The PDK used here is IHP SG13G2 with a modified .lib file: the timing, capacitance and power values were changed, while the .lef, .gds and wire RC files are unchanged. All results below are for the modified .lib, and differ from what the original PDK gives.

==> src/rtl/neighbor_bank_router.sv <==
// neighbor_bank_router: pops neighbor requests from a FIFO one at a time,
// decodes the target bank from the address MSBs, waits for that bank to be
// free and issues a one-cycle one-hot request with tag and bank-local address.
// Optional per-bank issue / drop statistics: define NEIGHBOR_ROUTE_STATS_EN.
//
// state | meaning
// IDLE  | waiting for the FIFO to become non-empty
// POP   | fifo_rinc high for one cycle
// CAPT  | FIFO read data valid this cycle; latch it or drop it
// HOLD  | entry held, waiting for its bank to be free, then issue
module neighbor_bank_router #(
    parameter int NUM_BANKS   = 4,
    parameter int ADDR_W      = 10,
    parameter int TAG_W       = 4,
    parameter int STALL_LIMIT = 255,
    parameter int CNT_W       = 16,
    localparam int SEL_W      = $clog2(NUM_BANKS),
    localparam int BA_W       = ADDR_W - SEL_W
) (
    input  logic                 clk,
    input  logic                 reset,
    input  logic                 fifo_empty,
    output logic                 fifo_rinc,
    input  logic                 fifo_valid,
    input  logic [ADDR_W-1:0]    fifo_addr,
    input  logic [TAG_W-1:0]     fifo_tag,
    input  logic [NUM_BANKS-1:0] bank_busy,
    output logic [NUM_BANKS-1:0] bank_req_valid,
    output logic [TAG_W-1:0]     bank_req_tag,
    output logic [BA_W-1:0]      bank_req_addr,
    output logic                 stall_err,
`ifdef NEIGHBOR_ROUTE_STATS_EN
    output logic [NUM_BANKS*CNT_W-1:0] issue_cnt,
    output logic [CNT_W-1:0]           drop_cnt,
`endif
    output logic                 busy
);

    localparam int STL_W = $clog2(STALL_LIMIT + 1);
    localparam logic [STL_W-1:0] STALL_MAX = STL_W'(STALL_LIMIT);

    typedef enum logic [1:0] {S_IDLE, S_POP, S_CAPT, S_HOLD} state_t;

    state_t               state_q, state_d;
    logic [ADDR_W-1:0]    hold_addr_q, hold_addr_d;
    logic [TAG_W-1:0]     hold_tag_q, hold_tag_d;
    logic [STL_W-1:0]     stall_cnt_q, stall_cnt_d;
    logic [STL_W-1:0]     stall_inc;
    logic [NUM_BANKS-1:0] req_valid_q, req_valid_d;
    logic [TAG_W-1:0]     req_tag_q, req_tag_d;
    logic [BA_W-1:0]      req_addr_q, req_addr_d;
    logic                 stall_err_q, stall_err_d;
    logic [SEL_W-1:0]     sel;
    logic                 issue_fire;

    assign sel        = hold_addr_q[ADDR_W-1 -: SEL_W];
    assign issue_fire = (state_q == S_HOLD) && !bank_busy[sel];
    assign stall_inc  = (stall_cnt_q == STALL_MAX) ? STALL_MAX : stall_cnt_q + STL_W'(1);

    // Next-state, hold register, issue registers and watchdog update.
    always_comb begin
        state_d     = state_q;
        hold_addr_d = hold_addr_q;
        hold_tag_d  = hold_tag_q;
        stall_cnt_d = stall_cnt_q;
        req_valid_d = '0;
        req_tag_d   = req_tag_q;
        req_addr_d  = req_addr_q;
        stall_err_d = stall_err_q;
        fifo_rinc   = 1'b0;
        case (state_q)
            S_IDLE: begin
                if (!fifo_empty) state_d = S_POP;
            end
            S_POP: begin
                fifo_rinc = 1'b1;
                state_d   = S_CAPT;
            end
            S_CAPT: begin
                hold_addr_d = fifo_addr;
                hold_tag_d  = fifo_tag;
                if (fifo_valid) begin
                    state_d     = S_HOLD;
                    stall_cnt_d = '0;
                end else begin
                    state_d = S_IDLE;
                end
            end
            S_HOLD: begin
                if (issue_fire) begin
                    req_valid_d = NUM_BANKS'(1) << sel;
                    req_tag_d   = hold_tag_q;
                    req_addr_d  = hold_addr_q[BA_W-1:0];
                    state_d     = fifo_empty ? S_IDLE : S_POP;
                end else begin
                    stall_cnt_d = stall_inc;
                    if (stall_inc == STALL_MAX) stall_err_d = 1'b1;
                end
            end
            default: state_d = S_IDLE;
        endcase
    end

    // State and datapath registers with synchronous active-low reset.
    always_ff @(posedge clk) begin
        if (!reset) begin
            state_q     <= S_IDLE;
            hold_addr_q <= '0;
            hold_tag_q  <= '0;
            stall_cnt_q <= '0;
            req_valid_q <= '0;
            req_tag_q   <= '0;
            req_addr_q  <= '0;
            stall_err_q <= 1'b0;
        end else begin
            state_q     <= state_d;
            hold_addr_q <= hold_addr_d;
            hold_tag_q  <= hold_tag_d;
            stall_cnt_q <= stall_cnt_d;
            req_valid_q <= req_valid_d;
            req_tag_q   <= req_tag_d;
            req_addr_q  <= req_addr_d;
            stall_err_q <= stall_err_d;
        end
    end

    assign bank_req_valid = req_valid_q;
    assign bank_req_tag   = req_tag_q;
    assign bank_req_addr  = req_addr_q;
    assign stall_err      = stall_err_q;
    assign busy           = (state_q != S_IDLE);

`ifdef NEIGHBOR_ROUTE_STATS_EN
    logic [NUM_BANKS*CNT_W-1:0] issue_cnt_q;
    logic [CNT_W-1:0]           drop_cnt_q;
    logic                       drop_fire;

    assign drop_fire = (state_q == S_CAPT) && !fifo_valid;

    // Per-bank issue counters and drop counter, saturating at all-ones.
    always_ff @(posedge clk) begin
        if (!reset) begin
            issue_cnt_q <= '0;
            drop_cnt_q  <= '0;
        end else begin
            for (int b = 0; b < NUM_BANKS; b++) begin
                if (issue_fire && (sel == SEL_W'(b)) && !(&issue_cnt_q[b*CNT_W +: CNT_W]))
                    issue_cnt_q[b*CNT_W +: CNT_W] <= issue_cnt_q[b*CNT_W +: CNT_W] + CNT_W'(1);
            end
            if (drop_fire && !(&drop_cnt_q)) drop_cnt_q <= drop_cnt_q + CNT_W'(1);
        end
    end

    assign issue_cnt = issue_cnt_q;
    assign drop_cnt  = drop_cnt_q;
`endif

endmodule

==> config.mk <==
export PLATFORM = ihp-sg13g2
export DESIGN_NAME = neighbor_bank_router
export DESIGN_NICKNAME = d
export VERILOG_FILES = /design/src/rtl/neighbor_bank_router.sv
export SDC_FILE = /design/constraint.sdc
export NUM_CORES = 1
export LEC_CHECK = 0
export BUFFER_PORTS_ARGS = -buffer_cell sg13g2_buf_4
export CAP_MARGIN = 10
export CORE_MARGIN = 25
export CORE_UTILIZATION = 50
export DETAILED_ROUTE_END_ITERATION = 8
export LIB_FILES = /design/modified/sg13g2_stdcell_typ_1p20V_25C.lib
export PLACE_DENSITY = 0.74
export SLEW_MARGIN = 20
export SYNTH_ARGS = -nofsm -noshare
export SYNTH_HDL_FRONTEND = slang
export SYNTH_SLANG_ARGS = --single-unit
==> constraint.sdc <==
create_clock -name clk -period 1.6 [get_ports clk]
set_input_delay 0.24 -clock clk [delete_from_list [all_inputs] [get_ports clk]]
set_output_delay 0.24 -clock clk [all_outputs]
set_load 0.01 [all_outputs]
==> ihp-sg13g2_excerpts/config.mk <==
# Excerpt of ihp-sg13g2/config.mk
# A value set with ?= is a default, which the design's own settings replace.
export DONT_USE_CELLS += \
sg13g2_lgcp_1 \
sg13g2_sighold \
sg13g2_slgcp_1 \
sg13g2_dfrbp_2
export IO_PLACER_V ?= Metal2
export IO_PLACER_H ?= Metal3
export MIN_ROUTING_LAYER    ?= Metal2
export MAX_ROUTING_LAYER    ?= Metal5
==> ihp-sg13g2_excerpts/tech.lef <==
# Excerpt of ihp-sg13g2/lef/sg13g2_tech.lef
LAYER Metal1
  TYPE ROUTING ;
  DIRECTION HORIZONTAL ;
  PITCH 0.42 ;
  WIDTH 0.16 ;
END Metal1
LAYER Metal2
  TYPE ROUTING ;
  DIRECTION VERTICAL ;
  PITCH 0.48 ;
  WIDTH 0.20 ;
END Metal2
LAYER Metal3
  TYPE ROUTING ;
  DIRECTION HORIZONTAL ;
  PITCH 0.42 ;
  WIDTH 0.20 ;
END Metal3
LAYER Metal4
  TYPE ROUTING ;
  DIRECTION VERTICAL ;
  PITCH 0.48 ;
  WIDTH 0.20 ;
END Metal4
LAYER Metal5
  TYPE ROUTING ;
  DIRECTION HORIZONTAL ;
  PITCH 0.42 ;
  WIDTH 0.20 ;
END Metal5
# Excerpt of ihp-sg13g2/lef/sg13g2_stdcell.lef
SITE CoreSite
  CLASS CORE ;
  SIZE 0.48 BY 3.78 ;
END CoreSite
==> ihp-sg13g2_excerpts/setRC.tcl <==
# Excerpt of ihp-sg13g2/setRC.tcl
# kohm/um and pF/um, for estimates until the routed wires are extracted.
set_layer_rc -layer Metal2 -resistance 2.53519E-03 -capacitance 1.69121E-04
set_layer_rc -layer Metal3 -resistance 1.54329E-03 -capacitance 1.82832E-04
set_layer_rc -layer Metal4 -resistance 6.31424E-04 -capacitance 1.66454E-04
set_layer_rc -layer Metal5 -resistance 6.84051E-04 -capacitance 8.57431E-05
set_wire_rc -signal -resistance 2.07259E-03 -capacitance 1.73072E-04
set_wire_rc -clock -resistance 2.48603E-03 -capacitance 1.44812E-04
==> ihp-sg13g2_excerpts/modified/cells.lib <==
/* Modified .lib (not the original IHP SG13G2 values) */
/* An excerpt, not the whole library; the values are the modified ones that the flow read. It holds,
   for a selection of cell families, the type with the most total area after synthesis (run 1). Some
   cells of the worst setup path after synthesis (run 1) are included. Delay tables are given for
   some arcs of that path, cut to the rows and columns near its slews and loads. Of an arc's
   conditions, only those that set its delay on the path are kept. The other tables are samples, cut
   to their first index points. Other cells, attributes and tables are omitted. */
/* /design/modified/sg13g2_stdcell_typ_1p20V_25C.lib (modified) */
library (sg13g2_stdcell_typ_1p20V_25C) {
  delay_model : table_lookup;
  capacitive_load_unit (1,pf);
  leakage_power_unit : "1pW";
  time_unit : "1ns";
  voltage_unit : "1V";
  nom_voltage : 1.2;
  power_lut_template (POWER_7x7ds1) {
    variable_1 : input_transition_time;
    variable_2 : total_output_net_capacitance;
  }
  lu_table_template (TIMING_DELAY_7x7ds1) {
    variable_1 : input_net_transition;
    variable_2 : total_output_net_capacitance;
  }
  power_lut_template (passive_POWER_7x1ds1) {
    variable_1 : input_transition_time;
  }
  cell (sg13g2_a21oi_1) {
    area : 9.072;
    cell_leakage_power : 133.938;
    pin (Y) {
      direction : "output";
      function : "!((A1*A2)+B1)";
      max_capacitance : 0.3;
      timing () {
        related_pin : "A1";
        timing_sense : negative_unate;
        timing_type : combinational;
        cell_rise (TIMING_DELAY_7x7ds1) {
          index_1 ("0.0186, 0.0966");
          index_2 ("0.001, 0.0234");
          values ( \
            "0.0440956, 0.167981", \
            "0.0682889, 0.198492" \
          );
        }
      }
      internal_power () {
        related_pin : "B1";
        rise_power (POWER_7x7ds1) {
          index_1 ("0.0186, 0.0966, 0.174");
          index_2 ("0.001, 0.0234, 0.039");
          values ( \
            "0.00216068, 0.00259179, 0.00255202", \
            "0.00210341, 0.00235201, 0.00239829", \
            "0.00225179, 0.00227825, 0.00233558" \
          );
        }
      }
    }
    pin (A1) {
      direction : "input";
      capacitance : 0.00373726;
    }
    pin (A2) {
      direction : "input";
      capacitance : 0.00378137;
    }
    pin (B1) {
      direction : "input";
      capacitance : 0.00356908;
    }
  }
  cell (sg13g2_and2_1) {
    area : 9.072;
    cell_leakage_power : 130.73;
    pin (X) {
      direction : "output";
      function : "(A*B)";
      max_capacitance : 0.3;
    }
    pin (A) {
      direction : "input";
      capacitance : 0.00221203;
    }
    pin (B) {
      direction : "input";
      capacitance : 0.00220642;
    }
  }
  cell (sg13g2_and4_1) {
    area : 14.5152;
    pin (X) {
      direction : "output";
      function : "(A*B*C*D)";
      max_capacitance : 0.3;
      timing () {
        related_pin : "D";
        timing_sense : positive_unate;
        timing_type : combinational;
        cell_fall (TIMING_DELAY_7x7ds1) {
          index_1 ("0.0186, 0.0966");
          index_2 ("0.001, 0.0234, 0.039");
          values ( \
            "0.100432, 0.179909, 0.227292", \
            "0.153519, 0.23365, 0.28106" \
          );
        }
      }
    }
    pin (A) {
      direction : "input";
      capacitance : 0.0020617;
    }
    pin (B) {
      direction : "input";
      capacitance : 0.00217134;
    }
    pin (C) {
      direction : "input";
      capacitance : 0.00216734;
    }
    pin (D) {
      direction : "input";
      capacitance : 0.00217426;
    }
  }
  cell (sg13g2_buf_2) {
    area : 9.072;
    cell_leakage_power : 190.622;
    pin (X) {
      direction : "output";
      function : "A";
      max_capacitance : 0.6;
    }
    pin (A) {
      direction : "input";
      capacitance : 0.00254068;
    }
  }
  cell (sg13g2_buf_8) {
    area : 23.5872;
    pin (X) {
      direction : "output";
      function : "A";
      max_capacitance : 2.4;
      timing () {
        related_pin : "A";
        timing_sense : positive_unate;
        timing_type : combinational;
        cell_rise (TIMING_DELAY_7x7ds1) {
          index_1 ("0.0186, 0.0966");
          index_2 ("0.001, 0.1872");
          values ( \
            "0.0715141, 0.16475", \
            "0.119908, 0.21465" \
          );
        }
      }
    }
    pin (A) {
      direction : "input";
      capacitance : 0.00830881;
    }
  }
  cell (sg13g2_dfrbpq_1) {
    area : 48.9888;
    cell_leakage_power : 576.883;
    pin (Q) {
      direction : "output";
      function : "IQ";
      max_capacitance : 0.3;
      timing () {
        related_pin : "CLK";
        timing_sense : non_unate;
        timing_type : rising_edge;
        cell_rise (TIMING_DELAY_7x7ds1) {
          index_1 ("0.0186, 0.0966");
          index_2 ("0.001, 0.0234");
          values ( \
            "0.19539, 0.276945", \
            "0.242354, 0.324627" \
          );
        }
      }
    }
    pin (CLK) {
      direction : "input";
      capacitance : 0.00276968;
      internal_power () {
        rise_power (passive_POWER_7x1ds1) {
          index_1 ("0.0186, 0.0966");
          values ( \
            "0.00961072, 0.00927463" \
          );
        }
      }
    }
    pin (D) {
      direction : "input";
      capacitance : 0.00141962;
    }
    pin (RESET_B) {
      direction : "input";
      capacitance : 0.00508666;
    }
    ff (IQ,IQN) {
      clear : "RESET_B'";
      clocked_on : "CLK";
      next_state : "D";
    }
  }
  cell (sg13g2_inv_1) {
    area : 5.4432;
    cell_leakage_power : 74.3438;
    pin (Y) {
      direction : "output";
      function : "!(A)";
      max_capacitance : 0.3;
      timing () {
        related_pin : "A";
        timing_sense : negative_unate;
        timing_type : combinational;
        cell_rise (TIMING_DELAY_7x7ds1) {
          index_1 ("0.0186, 0.0966, 0.174");
          index_2 ("0.001, 0.0234");
          values ( \
            "0.0271454, 0.112064", \
            "0.0525801, 0.16814", \
            "0.0652863, 0.21256" \
          );
        }
      }
    }
    pin (A) {
      direction : "input";
      capacitance : 0.00349829;
    }
  }
  cell (sg13g2_mux2_1) {
    area : 18.144;
    cell_leakage_power : 315.314;
    pin (X) {
      direction : "output";
      function : "(!S*A0)+(S*A1)";
      max_capacitance : 0.3;
      timing () {
        related_pin : "S";
        timing_sense : negative_unate;
        timing_type : combinational;
        when : "(A0 * !A1)";
        cell_fall (TIMING_DELAY_7x7ds1) {
          index_1 ("0.0186, 0.0966, 0.174");
          index_2 ("0.001, 0.0234");
          values ( \
            "0.146923, 0.216965", \
            "0.182312, 0.252277", \
            "0.204862, 0.274702" \
          );
        }
      }
    }
    pin (A0) {
      direction : "input";
      capacitance : 0.00311422;
    }
    pin (A1) {
      direction : "input";
      capacitance : 0.00323076;
    }
    pin (S) {
      direction : "input";
      capacitance : 0.00565635;
    }
  }
  cell (sg13g2_nand2_1) {
    area : 7.2576;
    cell_leakage_power : 76.3709;
    pin (Y) {
      direction : "output";
      function : "!(A*B)";
      max_capacitance : 0.3;
      timing () {
        related_pin : "A";
        timing_sense : negative_unate;
        timing_type : combinational;
        cell_rise (TIMING_DELAY_7x7ds1) {
          index_1 ("0.0186, 0.0966");
          index_2 ("0.001, 0.0234, 0.039");
          values ( \
            "0.0229452, 0.0877289, 0.131397", \
            "0.0441427, 0.130808, 0.176034" \
          );
        }
      }
      internal_power () {
        related_pin : "B";
        rise_power (POWER_7x7ds1) {
          index_1 ("0.0186, 0.0966, 0.174");
          index_2 ("0.001, 0.0234");
          values ( \
            "0.0022826, 0.00245524", \
            "0.00210409, 0.00229595", \
            "0.00224022, 0.00222379" \
          );
        }
      }
    }
    pin (A) {
      direction : "input";
      capacitance : 0.00279935;
    }
    pin (B) {
      direction : "input";
      capacitance : 0.00288878;
    }
  }
  cell (sg13g2_nor3_1) {
    area : 9.072;
    cell_leakage_power : 77.969;
    pin (Y) {
      direction : "output";
      function : "!(A+B+C)";
      max_capacitance : 0.3;
      timing () {
        related_pin : "A";
        timing_sense : negative_unate;
        timing_type : combinational;
        cell_rise (TIMING_DELAY_7x7ds1) {
          index_1 ("0.0186, 0.0966, 0.174");
          index_2 ("0.001, 0.0234");
          values ( \
            "0.0783019, 0.281114", \
            "0.104387, 0.309044", \
            "0.120228, 0.331177" \
          );
        }
      }
    }
    pin (A) {
      direction : "input";
      capacitance : 0.00267977;
    }
    pin (B) {
      direction : "input";
      capacitance : 0.00268981;
    }
    pin (C) {
      direction : "input";
      capacitance : 0.0025799;
    }
  }
  cell (sg13g2_o21ai_1) {
    area : 9.072;
    cell_leakage_power : 105.111;
    pin (Y) {
      direction : "output";
      function : "!((A1+A2)*B1)";
      max_capacitance : 0.3;
      timing () {
        related_pin : "A1";
        timing_sense : negative_unate;
        timing_type : combinational;
        cell_rise (TIMING_DELAY_7x7ds1) {
          index_1 ("0.0186, 0.0966, 0.174");
          index_2 ("0.001, 0.0234, 0.039");
          values ( \
            "0.104273, 0.348858, 0.516335", \
            "0.148743, 0.39941, 0.567328", \
            "0.177659, 0.442673, 0.611206" \
          );
        }
      }
    }
    pin (A1) {
      direction : "input";
      capacitance : 0.0032704;
    }
    pin (A2) {
      direction : "input";
      capacitance : 0.00324038;
    }
    pin (B1) {
      direction : "input";
      capacitance : 0.00311334;
    }
  }
  cell (sg13g2_or2_1) {
    area : 9.072;
    cell_leakage_power : 156.257;
    pin (X) {
      direction : "output";
      function : "(A+B)";
      max_capacitance : 0.3;
      timing () {
        related_pin : "A";
        timing_sense : positive_unate;
        timing_type : combinational;
        cell_rise (TIMING_DELAY_7x7ds1) {
          index_1 ("0.0186, 0.0966, 0.174");
          index_2 ("0.001, 0.0234, 0.039");
          values ( \
            "0.0789134, 0.171277, 0.232084", \
            "0.130943, 0.224039, 0.28492", \
            "0.164496, 0.25881, 0.319633" \
          );
        }
      }
    }
    pin (A) {
      direction : "input";
      capacitance : 0.00202437;
    }
    pin (B) {
      direction : "input";
      capacitance : 0.00188364;
    }
  }
  cell (sg13g2_tiehi) {
    area : 7.2576;
    cell_leakage_power : 48.1949;
    pin (L_HI) {
      direction : "output";
      function : "1";
    }
  }
}
The following results are with the modified .lib, not the original.
**Cells and area after synthesis (run 1), for the excerpt's cell types**

Cells by type:

| cell | number | area (um2) |
|---|---|---|
| dfrbpq_1 | 41 | 2008.5 |
| a21oi_1 | 34 | 308.4 |
| nand2_1 | 34 | 246.8 |
| o21ai_1 | 22 | 199.6 |
| mux2_1 | 4 | 72.6 |
| buf_2 | 6 | 54.4 |
| inv_1 | 9 | 49.0 |
| buf_8 | 2 | 47.2 |
| and2_1 | 5 | 45.4 |
| nor3_1 | 5 | 45.4 |
| and4_1 | 2 | 29.0 |
| or2_1 | 2 | 18.1 |
| tiehi | 1 | 7.3 |
| other types (15) | 51 | 540.7 |
| all cells | 218 | 3672.3 |

**Slew, load and delay along the worst setup path after synthesis (run 1)**

No wires, ideal clock.

- Path kind: reg-to-reg
- Launch clock arrival: 0.0000 ns

Arcs:

| cell | timing arc | transitions | input transition (ns) | load capacitance (pF) | arc delay (ns) | arrival at the output (ns) |
|---|---|---|---|---|---|---|
| dfrbpq_1 | CLK -> Q | rise -> rise | 0.0000 | 0.0084 | 0.2112 | 0.2112 |
| buf_8 | A -> X | rise -> rise | 0.0572 | 0.0291 | 0.1096 | 0.3209 |
| mux2_1 | S -> X | rise -> fall | 0.0379 | 0.0049 | 0.1679 | 0.4888 |
| and4_1 | D -> X | fall -> fall | 0.0426 | 0.0082 | 0.1423 | 0.6311 |
| buf_8 | A -> X | fall -> fall | 0.0525 | 0.0212 | 0.1106 | 0.7416 |
| o21ai_1 | A1 -> Y | fall -> rise | 0.0316 | 0.0057 | 0.1633 | 0.9049 |
| mux2_1 | S -> X | rise -> fall | 0.1482 | 0.0014 | 0.1987 | 1.1036 |

- Data arrival time: 1.1036 ns
- Data required time: 1.4469 ns
- Setup slack: 0.3433 ns

The following results are with the modified .lib, not the original.
==> metrics.txt, run 1 <==
status=complete, no violations; clock buffer depth=2; Final Setup Violations=0; Top-Level Pins=41; Post CTS Setup Buffer Count=0; insertion delay to the later sink of the worst-skew pair=0.30 ns; critical path startpoint=hold_addr_q[8]; final hold vios=0; Vias/cell=5.35; vias in the first global route=1719; Max Slew Vio Count=0; Final TNS setup=0 ns; count of cell types in the netlist=28; synthesis-stage register bit count=41; final core occ=0.675; Nets=about 340; Cells after DPL=304; via count=roughly 1700; Synth Instances=218; layout overhead on the synthesized area=29.9%; Worst EP arrival=1.58 ns; total gr overflow=0; H-Tree Depth=3; Antenna Cells=0; crit path max fanout=7; tap cells=0; Die ar.=between 15000 and 20000 µm²; min-delay src=fifo_tag[3]; syn avg cell area=16.8 µm²; Tightest Hold Check Type=in2reg; first-pass GRT wire length=10700 µm; most frequent cells in the layout=buf_4 (50), dfrbpq_1 (41), tiehi (41), nand2_1 (34), a21oi_1 (34); worst r2r path cells=5; sequential fraction of the synthesis area=0.547; CP Capture Type=register; Slew HR=0.857; RSZ-0062 raised after global routing=no; Fmax=692 MHz; top routing layer used=Metal5; RR Startpoint=hold_addr_q[8]; max-fanout violation count=0; internal reg-to-reg setup slack=0.15 ns; Tcrit/Tclk final=0.903; Num CTS Buffers=9; final non-filler cell total=320; CTS sink cnt=about 40; Pre-antenna DRT Iters=4; GRT Overall Usage=0.0532; Core Area=7070 µm²; Initial Utilization=0.520; share of layout cells above drive strength 1=0.194; hold depth=3; Synthesis Warnings=1; min cycle time layout=1.45 ns; wire per inst=21.1 µm; Max rail drop VDD=0.00458 V; Setup CP Type=reg2reg; detailed-route wire length=6760 µm; r2r endpoint=bank_req_tag[2]; worst stage delay on the critical path=0.36 ns; Worst Skew=0.0104 ns; DRC viols=0; initial antenna violation count=0; placer congestion estimate=approximately 0.5; CP startpoint kind=register; HPWL after DPL=5360 µm; Hold-fix buffers, CTS=0; Root Buffer=buf_4; Die Ht=136 µm; Pleak=152 nW; worst path cell trace=mux4_1 > nor2_1 > buf_2 > nand2_1 > a21oi_1; worst slew pin tran=0.359 ns; Filler cells=369; WL Metal3=roughly 2700 µm; PwrDens=381 nW/µm²; Die Wd=136 µm; CTS clk-pin slew, worst paths=0.06 ns; Resized cells post-CTS=0; WL Metal4=128 µm; Design Power=0.00182 W; synthesized cell area=about 3700 µm²; CTS tree=built; port buffer count=40; Cell Rows=22; Antenna Violating Nets Remaining=0; largest net degree at the start of global routing=9; Hold EP=hold_tag_q[3]; Max-cap violations=0; drt initial violations=around 60; Fin Hold WS=0.129 ns; Metal2 WL=3930 µm; data required time of the critical path=1.74 ns; most common cell after layout, fill and taps aside=buf_4; Worst path slowest cell=mux4_1
-- layout make-up --
cell class	count	area [µm²]	area share
sequential	41	2010	0.421
multi-input combinational	152	1450	0.303
timing repair buffer	61	775	0.162
tie	41	298	0.0624
clock buffer	16	194	0.0407
inverter	9	49.0	0.0103
-- worst max-delay path by stage --
stage                             endpoint  slack, ns  depth (start not counted)
after floorplan             stall_cnt_q[4]       0.34                          6
after CTS                  bank_req_tag[2]       0.15                          5
after global routing       bank_req_tag[2]       0.04                          5
after detailed placement   bank_req_tag[2]       0.19                          5
after global placement    bank_req_addr[4]       0.25                          4
final                      bank_req_tag[2]       0.15                          5
-- flip-flops by register name, indices dropped and copies added, names as in the netlist --
signal,count
stall_cnt_q,8
hold_addr_q,10
bank_req_tag,4
state_q,2
bank_req_valid,4
hold_tag_q,4
stall_err,1
bank_req_addr,8
-- cells by family (layout without fill, tap and decap cells) --
family | after synthesis | in the layout | share of synthesized area
AND/OR/NAND/NOR | 86 | 86 | 0.205
AO/OA/AOI/OAI | 60 | 60 | 0.154
flip-flops | 41 | 41 | 0.547
buffers and inverters | 24 | 86 | 0.0568
multiplexers | 6 | 6 | 0.0356
other | 1 | 41 | 0.00198
-- through the flow --
step                      setup WS [ns]  instance area, µm²
after floorplan                   0.343                3960
after global placement            0.254                4580
after detailed placement          0.190                4580
after CTS                         0.147                4770
after global routing             0.0360                4770
final                             0.155                4770
-- synth_stat cells --
| library cell | count | area [µm²] |
|---|---|---|
| a21o_1 | 1 | 12.7 |
| a21oi_1 | 34 | 308 |
| a221oi_1 | 3 | 43.5 |
| and2_1 | 5 | 45.4 |
| and3_1 | 1 | 12.7 |
| and4_1 | 2 | 29.0 |
| and4_2 | 1 | 16.3 |
| buf_1 | 6 | 43.5 |
| buf_2 | 6 | 54.4 |
| buf_4 | 1 | 14.5 |
| buf_8 | 2 | 47.2 |
| dfrbpq_1 | 41 | 2010 |
| inv_1 | 9 | 49.0 |
| mux2_1 | 4 | 72.6 |
| mux2_2 | 1 | 20.0 |
| mux4_1 | 1 | 38.1 |
| nand2_1 | 34 | 247 |
| nand2b_1 | 16 | 145 |
| nand3_1 | 2 | 18.1 |
| nand3b_1 | 1 | 12.7 |
| nand4_1 | 6 | 65.3 |
| nor2_1 | 5 | 36.3 |
| nor2b_1 | 2 | 18.1 |
| nor3_1 | 5 | 45.4 |
| nor4_1 | 4 | 43.5 |
| o21ai_1 | 22 | 200 |
| or2_1 | 2 | 18.1 |
| tiehi | 1 | 7.26 |
-- critical path: cells and delay by family (launching register included) --
| kind | cells | cell delay [ns] |
|---|---|---|
| and+or+nand+nor | 2 | 0.27 |
| buffers and inverters | 1 | 0.22 |
| DFF | 1 | 0.35 |
| muxes | 1 | 0.36 |
| AOI/OAI and AO/OA | 1 | 0.08 |
-- report_power, final --
group          total [W]  switching [W]  internal, W
combinational   0.000136      0.0000701    0.0000656
clock           0.000450       0.000233     0.000216
sequential       0.00123      0.0000118      0.00122
total            0.00182       0.000315      0.00150
-- routing by layer --
layer | vias up | track usage
Metal5 | - | 0
Metal4 | 2 | 0
Metal2 | 740 | 0.147
Metal1 | 945 | -
Metal3 | 25 | 0.0740
Power figures use the tool's default switching activity.
==> run 2, diff against run 1 <==
--- a/config.mk
+++ b/config.mk
@@ -8,10 +8,11 @@
 export BUFFER_PORTS_ARGS = -buffer_cell sg13g2_buf_4
 export CAP_MARGIN = 10
 export CORE_MARGIN = 25
-export CORE_UTILIZATION = 50
+export CORE_UTILIZATION = 55
+export CTS_CLUSTER_DIAMETER = 150
 export DETAILED_ROUTE_END_ITERATION = 8
 export LIB_FILES = /design/modified/sg13g2_stdcell_typ_1p20V_25C.lib
-export PLACE_DENSITY = 0.74
+export PLACE_DENSITY = 0.81
 export SLEW_MARGIN = 20
 export SYNTH_ARGS = -nofsm -noshare
 export SYNTH_HDL_FRONTEND = slang
The following results are with the modified .lib, not the original.
==> run 2 against run 1 <==
Compared with the run above:
- global-route usage rose by 0.40 points
- final area is 1.6% lower
- combinational power down 4%
- worst hold slack worse by 0.0046 ns
- die area down 5.8%
- critical endpoint is now bank_req_tag[0]
==> metrics.txt, run 2 (synthesis gave the netlist of run 1 again) <==
status=complete, no violations (unchanged); placer congestion estimate=0.488 (was 0.501); top cell family by delay on the critical path=compound AO/OA/AOI/OAI gates (was multiplexers); wire per inst=22.3 µm (was 21.1 µm); Resized cells post-CTS=0 (unchanged); min cycle time layout=1.39 ns (was 1.45 ns); Die ar.=17300 µm² (was 18400 µm²); Top-Level Pins=41 (unchanged); port buffer count=40 (unchanged); RSZ-0062 raised after global routing=no (unchanged); vias in the first global route=1718 (was 1719); worst slew pin tran=0.346 ns (was 0.359 ns); worst stage delay on the critical path=0.34 ns (was 0.36 ns); pre-CTS setup slack=0.241 ns (was 0.190 ns); Initial Utilization=0.570 (was 0.520); Core Area=6440 µm² (was 7070 µm²); Net Sw Frac=0.176 (was 0.173); WL Metal4=125 µm (was 128 µm); Final TNS setup=0 ns (unchanged); Buf/Inv on CP=1 (unchanged); hold depth=3 (unchanged); Slew HR=0.862 (was 0.857); clock buffer depth=2 (unchanged); final worst slack=0.207 ns (was 0.155 ns); Pleak=121 nW (was 152 nW); Num CTS Buffers=9 (unchanged); Nets=332 (was 337); Max Slew Vio Count=0 (unchanged); CTS clk-pin slew, worst paths=0.06 ns (about the same); Metal2 WL=4060 µm (was 3930 µm); CTS tree=built (unchanged); min-delay src=fifo_addr[8] (was fifo_tag[3]); total number of cells along the worst setup path=4 (was 5); RR Startpoint=hold_addr_q[8] (unchanged); final core occ=0.729 (was 0.675); drt initial violations=94 (was 59); power share of the combinational group=0.071 (was 0.075); HPWL after DPL=5620 µm (was 5360 µm); Pre-antenna DRT Iters=4 (unchanged); internal reg-to-reg setup slack=0.21 ns (was 0.15 ns); CP Capture Type=register (unchanged); Largest register FFs=10 (unchanged); Die Wd=132 µm (was 136 µm); final hold vios=0 (unchanged); via count=1712 (unchanged); largest net degree at the start of global routing=9 (unchanged); Post CTS Setup Buffer Count=0 (unchanged); Worst path slowest cell=dfrbpq_1 (was mux4_1); data required time of the critical path=1.76 ns (was 1.74 ns); Design Power=0.00182 W (about the same); Antenna Cells=0 (unchanged); GRT Overall Usage=0.0571 (was 0.0532); Setup CP Type=reg2reg (unchanged); Filler cells=319 (was 369); insertion delay to the later sink of the worst-skew pair=0.30 ns (about the same); CP startpoint kind=register (unchanged); Final Setup Violations=0 (unchanged); max-fanout violation count=0 (unchanged); CTS sink cnt=41 (unchanged); worst path cell trace=mux4_1 > buf_1 > o21ai_1 > a21oi_1 (was mux4_1 > nor2_1 > buf_2 > nand2_1 > a21oi_1); Worst EP arrival=1.55 ns (was 1.58 ns); most frequent cells in the layout=buf_4 (49), dfrbpq_1 (41), tiehi (41), nand2_1 (34), a21oi_1 (34) (was buf_4 (50), dfrbpq_1 (41), tiehi (41), nand2_1 (34), a21oi_1 (34)); Tcrit/Tclk final=0.871 (was 0.903); Tightest Hold Check Type=in2reg (unchanged); Fmax=718 MHz (was 692 MHz); DRC viols=0 (unchanged); Cell Rows=21 (was 22); detailed-route wire length=7020 µm (was 6760 µm); Max rail drop VDD=0.00295 V (was 0.00458 V); Fin Hold WS=0.124 ns (was 0.129 ns); first-pass GRT wire length=10900 µm (was 10700 µm); H-Tree Depth=3 (unchanged); internal power=0.00150 W (about the same); PwrDens=387 nW/µm² (was 381 nW/µm²); r2r endpoint=bank_req_tag[0] (was bank_req_tag[2]); total gr overflow=0 (unchanged); Die Ht=132 µm (was 136 µm); initial antenna violation count=0 (unchanged); tap cells=0 (unchanged); Vias/cell=5.43 (was 5.35); Worst Skew=0.00610 ns (was 0.0104 ns); layout overhead on the synthesized area=27.9% (was 29.9%); NetSw=0.000320 W (was 0.000315 W); WL Metal3=2840 µm (was 2680 µm); Reg power frac=0.678 (about the same); Clk network pwr share=0.251 (was 0.247); Root Buffer=buf_4 (unchanged); worst r2r path cells=4 (was 5); most common cell after layout, fill and taps aside=buf_4 (unchanged); Antenna Violating Nets Remaining=0 (unchanged); crit path max fanout=8 (was 7); Hold-fix buffers, CTS=0 (unchanged); largest reg by FF count=hold_addr_q (unchanged); share of layout cells above drive strength 1=0.187 (was 0.194); Hold EP=hold_addr_q[8] (was hold_tag_q[3]); Max-cap violations=0 (unchanged)
==> run 2: power groups by stage <==
stage	clock network, W	registers, W	logic, W
6_report	0.000456	0.00123	0.000130
5_1_grt	0.000509	0.00123	0.000144
4_1_cts	0.000466	0.00123	0.000129
3_5_place_dp	0	0.00125	0.000128
3_3_place_gp	0	0.00125	0.000127
2_1_floorplan	0	0.00125	0.0000862
==> run 2: layout make-up <==
cell class | instances | area (µm²) | share of cell area
clock buffer | 16 | 194 | 0.0413
sequential | 41 | 2010 | 0.428
inverter | 9 | 49.0 | 0.0104
multi-input combinational | 152 | 1450 | 0.308
tie | 41 | 298 | 0.0634
timing repair buffer | 56 | 699 | 0.149
==> run 2: worst max-delay path by stage <==
stage	end	slack [ns]	from
2_1_floorplan	stall_cnt_q[4]	0.34	hold_addr_q[9]
3_3_place_gp	bank_req_addr[4]	0.28	hold_addr_q[8]
5_1_grt	bank_req_tag[0]	0.08	hold_addr_q[8]
6_report	bank_req_tag[0]	0.21	hold_addr_q[8]
3_5_place_dp	bank_req_addr[4]	0.24	hold_addr_q[8]
4_1_cts	bank_req_addr[7]	0.20	hold_addr_q[8]
==> run 2: worst reg2reg max path, delay by kind of cell (launching register included) <==
| kind | cells | stage delay, ns |
|---|---|---|
| mux | 1 | 0.33 |
| buf+inv | 1 | 0.22 |
| flops | 1 | 0.34 |
| compound gates | 2 | 0.35 |
==> run 2: stage by stage <==
stage                     cell area [µm²]  std cells
after floorplan                      3960        258
after global placement               4500        299
after detailed placement             4500        299
after CTS                            4700        315
after global routing                 4700        315
final                                4700        315
==> run 2: layer usage <==
metal   part of all wire  global-route usage  up-vias
Metal3              0.40              0.0813       27
Metal4             0.018                   0        0
Metal5                 0                   0        -
Metal2              0.58               0.156      752
Metal1                 -                   -      933
==> run 3, diff against run 2 <==
--- a/config.mk
+++ b/config.mk
@@ -8,11 +8,11 @@
 export BUFFER_PORTS_ARGS = -buffer_cell sg13g2_buf_4
 export CAP_MARGIN = 10
 export CORE_MARGIN = 25
-export CORE_UTILIZATION = 55
+export CORE_UTILIZATION = 56
 export CTS_CLUSTER_DIAMETER = 150
 export DETAILED_ROUTE_END_ITERATION = 8
 export LIB_FILES = /design/modified/sg13g2_stdcell_typ_1p20V_25C.lib
-export PLACE_DENSITY = 0.81
+export PLACE_DENSITY = 0.82
 export SLEW_MARGIN = 20
 export SYNTH_ARGS = -nofsm -noshare
 export SYNTH_HDL_FRONTEND = slang
==> constraint.sdc (replaced) <==
create_clock -name clk -period 1.68 [get_ports clk]
set_input_delay 0.252 -clock clk [delete_from_list [all_inputs] [get_ports clk]]
set_output_delay 0.252 -clock clk [all_outputs]
set_load 0.01 [all_outputs]
The following results are with the modified .lib, not the original.
==> run 3 against run 2 <==
Compared with the run above:
- final area is the same
- sequential share of layout area is the same
- sequential power shrank 5%
- routed wire length shrank 0.65%
- register-to-register slack lost 0.02 ns
- critical path type unchanged
==> metrics.txt, run 3 (synthesis gave the netlist of run 1 again) <==
Worst Skew=0.00526 ns (was 0.00610 ns); RSZ-0062 raised after global routing=no (unchanged); most frequent cells in the layout=buf_4 (49), dfrbpq_1 (41), tiehi (41), nand2_1 (34), a21oi_1 (34) (unchanged); Post CTS Setup Buffer Count=0 (unchanged); Setup CP Type=reg2reg (unchanged); insertion delay to the later sink of the worst-skew pair=0.30 ns (about the same); Final TNS setup=0 ns (unchanged); port buffer count=40 (unchanged); status=complete, no violations (unchanged); Metal2 WL=3960 µm (was 4060 µm); placer congestion estimate=0.472 (was 0.488); Die Ht=131 µm (was 132 µm); Antenna Violating Nets Remaining=0 (unchanged); CP Capture Type=register (unchanged); largest reg by FF count=hold_addr_q (unchanged); PwrDens=370 nW/µm² (was 387 nW/µm²); Cell Rows=21 (unchanged); most common cell after layout, fill and taps aside=buf_4 (unchanged); Max-cap violations=0 (unchanged); Worst EP arrival=1.63 ns (was 1.55 ns); Vias/cell=5.59 (was 5.43); via count=1762 (was 1712); Slew HR=0.854 (was 0.862); wire per inst=22.2 µm (was 22.3 µm); Initial Utilization=0.577 (was 0.570); Root Buffer=buf_4 (unchanged); Top-Level Pins=41 (unchanged); GRT Overall Usage=0.0572 (was 0.0571); Max rail drop VDD=0.00282 V (was 0.00295 V); final hold vios=0 (unchanged); Pre-antenna DRT Iters=4 (unchanged); Max Slew Vio Count=0 (unchanged); Cells after DPL=299 (unchanged); max-fanout violation count=0 (unchanged); Resized cells post-CTS=0 (unchanged); clock buffer depth=2 (unchanged); WL Metal4=160 µm (was 125 µm); internal reg-to-reg setup slack=0.18 ns (was 0.21 ns); vias in the first global route=1750 (was 1718); H-Tree Depth=3 (unchanged); worst slew pin tran=0.365 ns (was 0.346 ns); Pleak=122 nW (was 121 nW); Final Setup Violations=0 (unchanged); Die ar.=17200 µm² (was 17300 µm²); Tightest Hold Check Type=in2reg (unchanged); Hold-fix buffers, CTS=0 (unchanged); min cycle time layout=1.50 ns (was 1.39 ns); total gr overflow=0 (unchanged); detailed-route wire length=6980 µm (was 7020 µm); Antenna Cells=0 (unchanged); Die Wd=131 µm (was 132 µm); crit path max fanout=6 (was 8); drt initial violations=128 (was 94); CTS sink cnt=41 (unchanged); WL Metal3=2860 µm (was 2840 µm); Num CTS Buffers=9 (unchanged); share of layout cells above drive strength 1=0.187 (unchanged); CTS tree=built (unchanged); initial antenna violation count=0 (unchanged); data required time of the critical path=1.81 ns (was 1.76 ns); Core Area=6360 µm² (was 6440 µm²); HPWL after DPL=5530 µm (was 5620 µm); CTS clk-pin slew, worst paths=0.06 ns (about the same); Tcrit/Tclk final=0.891 (was 0.871); Nets=332 (unchanged); layout overhead on the synthesized area=27.9% (unchanged); CP startpoint kind=register (unchanged); Fmax=668 MHz (was 718 MHz); final non-filler cell total=315 (unchanged); Largest register FFs=10 (unchanged); first-pass GRT wire length=11100 µm (was 10900 µm); tap cells=0 (unchanged); DRC viols=0 (unchanged); largest net degree at the start of global routing=9 (unchanged)
## run 3: path summary, 6_finish.rpt
path,from,cells past startpoint,to
max reg2reg,stall_cnt_q[4],4,stall_cnt_q[0]
min reg2reg,hold_addr_q[7],2,bank_req_addr[7]
max,stall_cnt_q[4],4,stall_cnt_q[0]
min,fifo_tag[0],3,hold_tag_q[0]
## run 3: routing by layer
metal / global-route usage / part of all wire
Metal2: 0.160 / 0.57
Metal3: 0.0787 / 0.41
Metal4: 0 / 0.023
Metal5: 0 / 0
## run 3: power breakdown
group	switching [W]	internal [W]
Sequential	0.0000109	0.00116
Clock	0.000232	0.000206
Combinational	0.0000682	0.0000577
## run 3: metrics by stage
stage	hold WS [ns]	setup slack (ns)	total power, W	utilization	instance area (µm²)
after floorplan	0.326	0.423	0.00127	-	3960
final	0.138	0.184	0.00174	0.738	4700
after detailed placement	0.343	0.251	0.00132	0.707	4500
after CTS	0.126	0.224	0.00174	0.738	4700
after global routing	0.112	0.0592	0.00180	0.738	4700
after global placement	0.335	0.252	0.00131	0.707	4500
## run 3: worst max-delay path: stages (launching register included)
cell      delay (ns)
dfrbpq_1        0.31
nand4_1         0.36
o21ai_1         0.34
nand4_1         0.20
o21ai_1         0.11
## run 3: final cells by class
| type | count | area [µm²] |
|---|---|---|
| inverters | 9 | 49.0 |
| flip-flops and latches | 41 | 2010 |
| multi-input cells | 152 | 1450 |
| tie cells | 41 | 298 |
| fillers | 291 | 1670 |
| clock buffers | 16 | 194 |
| repair buffers | 56 | 699 |
